### src/rtl/cpu_pkg.sv
// Shared fetch-path definitions: instruction granule, default reset vector
// and the prefetch queue entry layout for the default widths.
package cpu_pkg;

   localparam int unsigned INSTR_BYTES    = 4;
   localparam int unsigned WORDSIZE_DEF   = 64;
   localparam int unsigned INSTR_SIZE_DEF = 32;
   localparam logic [63:0] RESET_ADDR_DEF = 64'h0;

   typedef struct packed {
      logic [INSTR_SIZE_DEF-1:0] instr;
      logic [WORDSIZE_DEF-1:0]   pc;
   } fetch_entry_t;

endpackage

### src/rtl/fetch_queue.sv
// Prefetch queue: small synchronous FIFO holding {instr, pc} entries.
// Flush wins over push/pop. The head is read straight from storage so the
// instruction outputs are register-driven. Never pushed when full: the
// parent only issues requests it has a slot for.
module fetch_queue #(
   parameter int DEPTH = 2,
   parameter int WIDTH = 96
) (
   input  logic                   clk,
   input  logic                   rst_n,
   input  logic                   push,
   input  logic [WIDTH-1:0]       push_data,
   input  logic                   pop,
   input  logic                   flush,
   output logic [$clog2(DEPTH):0] occupancy,
   output logic [WIDTH-1:0]       head
);

   localparam int PTR_W = $clog2(DEPTH);

   logic [WIDTH-1:0] mem [DEPTH];
   logic [PTR_W-1:0] wr_ptr;
   logic [PTR_W-1:0] rd_ptr;

   // Storage, pointers and occupancy; pointers wrap naturally (DEPTH is 2^n)
   always_ff @(posedge clk or negedge rst_n) begin
      if (!rst_n) begin
         for (int i = 0; i < DEPTH; i++) mem[i] <= '0;
         wr_ptr    <= '0;
         rd_ptr    <= '0;
         occupancy <= '0;
      end else if (flush) begin
         wr_ptr    <= '0;
         rd_ptr    <= '0;
         occupancy <= '0;
      end else begin
         if (push) begin
            mem[wr_ptr] <= push_data;
            wr_ptr      <= wr_ptr + PTR_W'(1);
         end
         if (pop) rd_ptr <= rd_ptr + PTR_W'(1);
         case ({push, pop})
            2'b10:   occupancy <= occupancy + 1'b1;
            2'b01:   occupancy <= occupancy - 1'b1;
            default: occupancy <= occupancy;
         endcase
      end
   end

   assign head = mem[rd_ptr];

endmodule

### src/rtl/instruction_fetch_unit.sv
// Handshaked instruction fetcher. Owns the fetch PC, issues in-order word
// requests against a credit limit so every response has a queue slot, and
// squashes in-flight responses on redirect.
// Optional feature macro: FETCH_MISALIGN_CHECK_EN -- a misaligned redirect
// sets a sticky error and halts issue until an aligned redirect. Without it
// the low two address bits of a redirect are ignored.
module instruction_fetch_unit
   import cpu_pkg::*;
#(
   parameter int                  WORDSIZE         = 64,
   parameter int                  INSTRUCTION_SIZE = 32,
   parameter int                  DEPTH            = 2,
   parameter logic [WORDSIZE-1:0] RESET_ADDR       = WORDSIZE'(RESET_ADDR_DEF)
) (
   input  logic                        clk,
   input  logic                        rst_n,
   input  logic                        redirect_valid,
   input  logic [WORDSIZE-1:0]         redirect_addr,
   output logic                        req_valid,
   input  logic                        req_ready,
   output logic [WORDSIZE-1:0]         req_addr,
   input  logic                        resp_valid,
   input  logic [INSTRUCTION_SIZE-1:0] resp_data,
   output logic                        instr_valid,
   input  logic                        instr_ready,
   output logic [INSTRUCTION_SIZE-1:0] instr,
   output logic [WORDSIZE-1:0]         instr_pc,
   output logic                        misalign_err
);

   localparam int CNT_W   = $clog2(DEPTH + 1) + 1;
   localparam int OCC_W   = $clog2(DEPTH) + 1;
   localparam int ENTRY_W = INSTRUCTION_SIZE + WORDSIZE;
   localparam logic [WORDSIZE-1:0] STEP    = WORDSIZE'(INSTR_BYTES);
   localparam logic [CNT_W:0]      DEPTH_C = (CNT_W + 1)'(DEPTH);

   logic [WORDSIZE-1:0] fetch_pc;
   logic [WORDSIZE-1:0] resp_pc;
   logic [WORDSIZE-1:0] redirect_pc;
   logic [CNT_W-1:0]    outstanding;
   logic [CNT_W-1:0]    drop_cnt;
   logic [OCC_W-1:0]    occupancy;
   logic [ENTRY_W-1:0]  head;
   logic [CNT_W:0]      in_use;
   logic                halt;
   logic                credit;
   logic                req_fire;
   logic                drop_resp;
   logic                push;
   logic                pop;

`ifdef FETCH_MISALIGN_CHECK_EN
   logic misalign_q;

   // Sticky misalignment flag: every redirect re-evaluates it
   always_ff @(posedge clk or negedge rst_n) begin
      if (!rst_n)              misalign_q <= 1'b0;
      else if (redirect_valid) misalign_q <= |redirect_addr[1:0];
   end

   assign redirect_pc  = redirect_addr;
   assign halt         = misalign_q;
   assign misalign_err = misalign_q;
`else
   assign redirect_pc  = redirect_addr & ~WORDSIZE'(3);
   assign halt         = 1'b0;
   assign misalign_err = 1'b0;
`endif

   // Queue slots already spoken for: buffered entries plus in-flight requests
   assign in_use    = (CNT_W + 1)'(occupancy) + (CNT_W + 1)'(outstanding);
   assign credit    = in_use < DEPTH_C;
   // rst_n gating keeps the request port quiet while held in reset
   assign req_valid = rst_n && !redirect_valid && !halt && credit;
   assign req_addr  = fetch_pc;
   assign req_fire  = req_valid && req_ready;

   assign drop_resp   = resp_valid && (drop_cnt != '0);
   assign push        = resp_valid && !drop_resp && !redirect_valid;
   assign instr_valid = (occupancy != '0) && !redirect_valid;
   assign pop         = instr_valid && instr_ready;

   // PCs, in-flight count and squash count; redirect overrides the PCs
   always_ff @(posedge clk or negedge rst_n) begin
      if (!rst_n) begin
         fetch_pc    <= RESET_ADDR;
         resp_pc     <= RESET_ADDR;
         outstanding <= '0;
         drop_cnt    <= '0;
      end else begin
         if (req_fire) fetch_pc <= fetch_pc + STEP;
         if (push)     resp_pc  <= resp_pc + STEP;

         case ({req_fire, resp_valid})
            2'b10:   outstanding <= outstanding + CNT_W'(1);
            2'b01:   if (outstanding != '0) outstanding <= outstanding - CNT_W'(1);
            default: outstanding <= outstanding;
         endcase

         if (redirect_valid) begin
            fetch_pc <= redirect_pc;
            resp_pc  <= redirect_pc;
            // outstanding already includes responses marked by an earlier
            // redirect, so after this one every in-flight response is stale;
            // a response landing this cycle is itself discarded.
            if (resp_valid && outstanding != '0) drop_cnt <= outstanding - CNT_W'(1);
            else                                 drop_cnt <= outstanding;
         end else if (drop_resp) begin
            drop_cnt <= drop_cnt - CNT_W'(1);
         end
      end
   end

   fetch_queue #(
      .DEPTH (DEPTH),
      .WIDTH (ENTRY_W)
   ) u_fetch_queue (
      .clk       (clk),
      .rst_n     (rst_n),
      .push      (push),
      .push_data ({resp_data, resp_pc}),
      .pop       (pop),
      .flush     (redirect_valid),
      .occupancy (occupancy),
      .head      (head)
   );

   assign instr    = head[ENTRY_W-1:WORDSIZE];
   assign instr_pc = head[WORDSIZE-1:0];

endmodule

### config.mk
export PLATFORM = ihp-sg13g2
export DESIGN_NAME = instruction_fetch_unit
export DESIGN_NICKNAME = d
export VERILOG_FILES = /design/src/rtl/cpu_pkg.sv /design/src/rtl/fetch_queue.sv /design/src/rtl/instruction_fetch_unit.sv
export SDC_FILE = /design/constraint.sdc
export NUM_CORES = 1
export LEC_CHECK = 0
export ABC_AREA = 1
export BUFFER_PORTS_ARGS = -buffer_cell sg13g2_buf_2
export CORE_UTILIZATION = 35
export CTS_CLUSTER_DIAMETER = 50
export DETAILED_ROUTE_END_ITERATION = 8
export GPL_ROUTABILITY_DRIVEN = 1
export PLACE_DENSITY = 0.52
export REMOVE_ABC_BUFFERS = 1
export SLEW_MARGIN = 20
export SYNTH_ARGS = -nofsm -noshare
export SYNTH_HDL_FRONTEND = slang
export SYNTH_SLANG_ARGS = --single-unit
### constraint.sdc
create_clock -name clk -period 3.1 [get_ports clk]
set_input_delay 0.31 -clock clk [delete_from_list [all_inputs] [get_ports clk]]
set_output_delay 0.31 -clock clk [all_outputs]
set_load 0.02 [all_outputs]
======== Word-level counts from Yosys, hierarchy flattened ========
Cells that the tools add are included.
cells by class
  bitwise operators ....................... 3
  add/subtract/negate cells ............... 10
  muxes and demuxes ....................... 21
  $lt $le $gt $ge ......................... 4
  equal/unequal tests ..................... 5
  reductions and logical operators ........ 23
operators with widths
  cell                                                 number
  two-way mux 96 bit                                   4
  two-way mux 64 bit                                   4
  bitwise mux 192 bit                                  1
  adder 64 x 3 -> 64 bit, second input constant        2
  demux 96 bit (select 1 bit)                          1
  two-way mux 3 bit                                    4
  nonzero test 2 bit                                   6
  logical AND 1 bit                                    10
  nonzero test 3 bit                                   3
  one-hot mux 3 bit (2 select lines)                   1
  subtractor 3 x 1 -> 3 bit, second input constant     2
  adder 2 x 3 -> 4 bit                                 1
  equality test 2 x 1 -> 1 bit, second input constant  2
  equality test 2 bit, second input constant           2
  >= comparator 2 bit, second input constant           2
  < comparator 4 x 2 -> 1 bit, second input constant   1
  two-way mux 1 bit                                    4
  NOT 1 -> 2 bit                                       2
  one-hot mux 2 bit (2 select lines)                   1
  AND reduction 2 bit                                  2
  adder 3 x 1 -> 3 bit, second input constant          1
  adder 1 bit, second input constant                   2
  adder 2 x 1 -> 2 bit, second input constant          1
  zero test 1 bit                                      2
  5 further kinds                                      5
word-level totals
  flip-flop bits (word level) ............. 330
  output and inout port bits .............. 163

======== Logic depth before layout (Yosys ltp) ========
  depth in word-level cells ............... 8
  depth in mapped cells ................... 27

======== By module ========
A second synthesis with hierarchy kept.
second synthesis, totals
  cells, all modules ...................... 1939
  area, all modules ....................... 31242.9 µm²
by module, submodules not included
  module                  times used  sequential area each (µm²)  area an instance (µm²)  cells an instance
  fetch_queue             1           9601.8                      16567.3                 849
  instruction_fetch_unit  1           6368.5                      14675.7                 1090

======== Least setup slack after synthesis ========
Ideal clock, no wire load.
  path kind ............................... register to register
  from .................................... register fetch_pc[2], in the netlist req_addr[2]
  to ...................................... register fetch_pc[61], in the netlist req_addr[61]
  stages on the path, launching flop included .. 28
  clock period less this slack ............ 2.733 ns
  arrival ................................. 2.614 ns
  setup time .............................. 0.119 ns
  slack ................................... 0.367 ns
  path through ............................ dfrbpq_1 buf_8 nand3_1 buf_4 nor3_2 nand4_1 nor2_2 nand2_2 nor2_2 nand3_1 buf_2 nor3_2 nand3_1 buf_2 nor3_1 nand3_1 inv_1 nand2_1 nor3_2 nand3_1 buf_2 nor3_2 nand3_1 inv_1 nand2_1 o21ai_1 nand2_1 nand2_1
on the way
  longest elaborated chain between the ends .. 3
ends and longest elaborated chain
  what                    RTL line                       text
  from (decl)             instruction_fetch_unit.sv:37   logic [WORDSIZE-1:0] fetch_pc;
  from (signal assigned)  instruction_fetch_unit.sv:91   if (req_fire) fetch_pc <= fetch_pc + STEP;
  from (signal assigned)  instruction_fetch_unit.sv:101  fetch_pc <= redirect_pc;
  adder 64 x 3 -> 64 bit  instruction_fetch_unit.sv:91
  two-way mux 64 bit      instruction_fetch_unit.sv:91
  two-way mux 64 bit      instruction_fetch_unit.sv:100  if (redirect_valid) begin
Every way passes these cells. The select of a mux whose other input is x is not followed.
A chain may end at the register's enable or synchronous reset.

======== Final worst setup path ========
  from .................................... register fetch_pc[4], in the netlist req_addr[4]
  to ...................................... register fetch_pc[23], in the netlist req_addr[23]
The elaborated chain is that of the path after synthesis.

==> metrics.yaml <==
status: "finished, violations left"
violations: "max-fanout violations"
path_delay_family: "simple AND/OR/NAND/NOR gates"
initial_core_util: 0.355
wl_metal2_um: 37300
hpwl_um: 55800
wl_metal4_um: 1100
routedWlPerCell_um: 29.5
numPortBuffers: 257
cts_root_buf: "buf_16"
worstPathMaxFanout: 4
ys_warn_count: 1
diodes: 0
clock_path_buffers: 3
irDropWorstVdd_mv: 13.0
syn_inst: 1878
max_freq_mhz: 331
io_pins: 265
powerDensity_nw_per_um2: 470
gp_congestion: 0.526
syn_avg_cell_area_um2: 15.8
synth_area_um2: 29600
core_um2: 83400
ys.flop_type: "dfrbpq_1"
startpoint_type: "flip-flop"
fanout_violations: 1
top_usage_layer: "Metal2"
final_util: 0.461
final_hold_viol_count: 0
maxSlewViolCount: 0
rows: 76
dr.pass1.iters: 5
cts_tree: "done"
setup_viol: 0
r2r-start: "req_addr[4]$_DFFE_PN0P_"
critPathKind: "flip-flop to flip-flop"
min_from: "resp_data[10]"
use_metal4: 0
tightest_slew_ps: 397
finalSetupTns_ps: 0
rsz0062_at_grt: "yes"
areaGrowthSynthToFinish_pct: 29.8
clk_latency_ps: 330
taps: 0
pre_cts_slack_ps: -114
p_leak_nw: 3070
worstPathArrival_ps: 3220
whs_ps: 176
die_x_um: 326
synth_top_cells_by_area: "dfrbpq_1, nand2_1, o21ai_1"
cp.required_ps: 3300
holdCritPathClass: "input port to flip-flop"
grt_pass1_vias: 15247
grt_use_metal2: 0.204
path_buf_inv: 18
ys_seq_area_frac: 0.533
die_area_um2: 106000
routed-wl-metal3_um: 33800
placed_cell_area_um2: 32500
synth.distinct_cells: 31
htreeDepth: 4
grt_first_pass_wirelength_um: 107000
wl_um: 72200
crit_path_end_kind: "flip-flop"
yosys.area.top_type: "dfrbpq_1"
fin_nets: 2495
numCtsBuffers: 82
grt_use_metal3: 0.149
synth-seq-cells: 322
min_period_ps: 3020
via_per_inst: 6.01
cts_hold_buf: 0
drive_gt1_frac: 0.187
drv_cap: 0
clock_sinks: 322
startpoint: "req_addr[4]$_DFFE_PN0P_"
worst_clock_skew_ps: 19.6
design_area_um2: 38400
die_y_um: 326
grt_overflow: 0
setup_ws_ps: 81.3
synth_top_area_share: 0.533
slowest_stage: "dfrbpq_2"
grt_use_total: 0.0871
via_count: 14728
drt-initial-drc-count: 773
clk_pin_slew_ps: 20
max_slew_margin: 0.842
crit_path_max_incr_delay_ps: 200
antenna_found_initial: 0
drc: 0
antenna_left: 0
path_common_cell: "buf_1"
yosysMostFrequentCell: "nand2_1"
fin_crit_sh: 0.974
grt_max_degree: 17
synthTopCellsByCount: "nand2_1, dfrbpq_1, o21ai_1, inv_1, buf_1"
[cells in the final DEF (no fill, tap or decap), drive strengths merged, types with 6 or more instances in the layout]
| cell type | instances |
|---|---|
| a21o | 7 |
| a21oi | 69 |
| a221oi | 6 |
| a22oi | 94 |
| buf | 687 |
| dfrbpq | 322 |
| inv | 225 |
| mux2 | 94 |
| nand2 | 367 |
| nand2b | 7 |
| nand3 | 102 |
| nand4 | 16 |
| nor2 | 72 |
| nor2b | 8 |
| nor3 | 37 |
| o21ai | 283 |
| xnor2 | 27 |
[worst register-to-register path: cells and delay by family, from the launching register on]
family	cells	stage delay (ps)
AOI/OAI and AO/OA	1	80
buffers and inverters	18	1250
and+or+nand+nor	11	1340
DFF	1	200
[kinds of logic after synthesis]
family	Yosys count	share of synthesized area
AOI/OAI and AO/OA	459	0.148
muxes	94	0.0576
buffers and inverters	345	0.0745
xor gates and xnor gates	32	0.0157
DFF	322	0.533
and+or+nand+nor	625	0.171
other	1	0.000245
[state kept, by name, summed over array words and instances, names as in the netlist]
signal	flops
u_fetch_queue.rd_ptr	1
resp_pc	62
u_fetch_queue.mem	188
u_fetch_queue.occupancy	2
u_fetch_queue.wr_ptr	1
req_addr	62
outstanding	3
drop_cnt	3
[what timing repair did]
item,CTS,global route
cloned,0,0
gates resized for setup,0,30
pin swaps,4,32
endpoints found under the setup margin,15,42
setup buffers,5,89
[per-stage QoR]
stage          std cells  power (mW)
6_report            2449        18.1
5_1_grt             2449        18.8
4_1_cts             2362        18.1
3_5_place_dp        2217        11.2
3_3_place_gp        2217        11.1
2_1_floorplan       1733        10.0
[power by group]
| part | internal [mW] | switching (mW) |
|---|---|---|
| registers | 7.38 | 0.487 |
| logic | 1.40 | 1.90 |
| clock network | 5.07 | 1.84 |
| total | 13.9 | 4.23 |
[metal layers]
| layer | up-vias | part of all wire |
|---|---|---|
| Metal1 | 7640 | - |
| Metal4 | 2 | 0.015 |
| Metal3 | 211 | 0.47 |
| Metal5 | - | 0.000055 |
| Metal2 | 6875 | 0.52 |
[path summary, 6_finish.rpt]
path	endpoint	slack, ps	cells past startpoint
min in group asynchronous	u_fetch_queue.mem[57]$_DFFE_PN0P_	290	1
worst min register to register	u_fetch_queue.mem[40]$_DFFE_PN0P_	280	2
worst max-delay path	req_addr[23]$_DFFE_PN0P_	80	30
max in group asynchronous	u_fetch_queue.mem[115]$_DFFE_PN0P_	1280	7
worst max register to register	req_addr[23]$_DFFE_PN0P_	80	30
worst min-delay path	u_fetch_queue.mem[74]$_DFFE_PN0P_	180	3
[layout make-up]
class	count	area, µm²
clock buffer	111	4880
clock inverter	29	216
fill	4977	45000
inverter	196	1070
multi-input combinational	1210	11700
sequential	322	15800
tie	5	36.3
timing repair buffer	576	4760
Power figures use the tool's default switching activity.
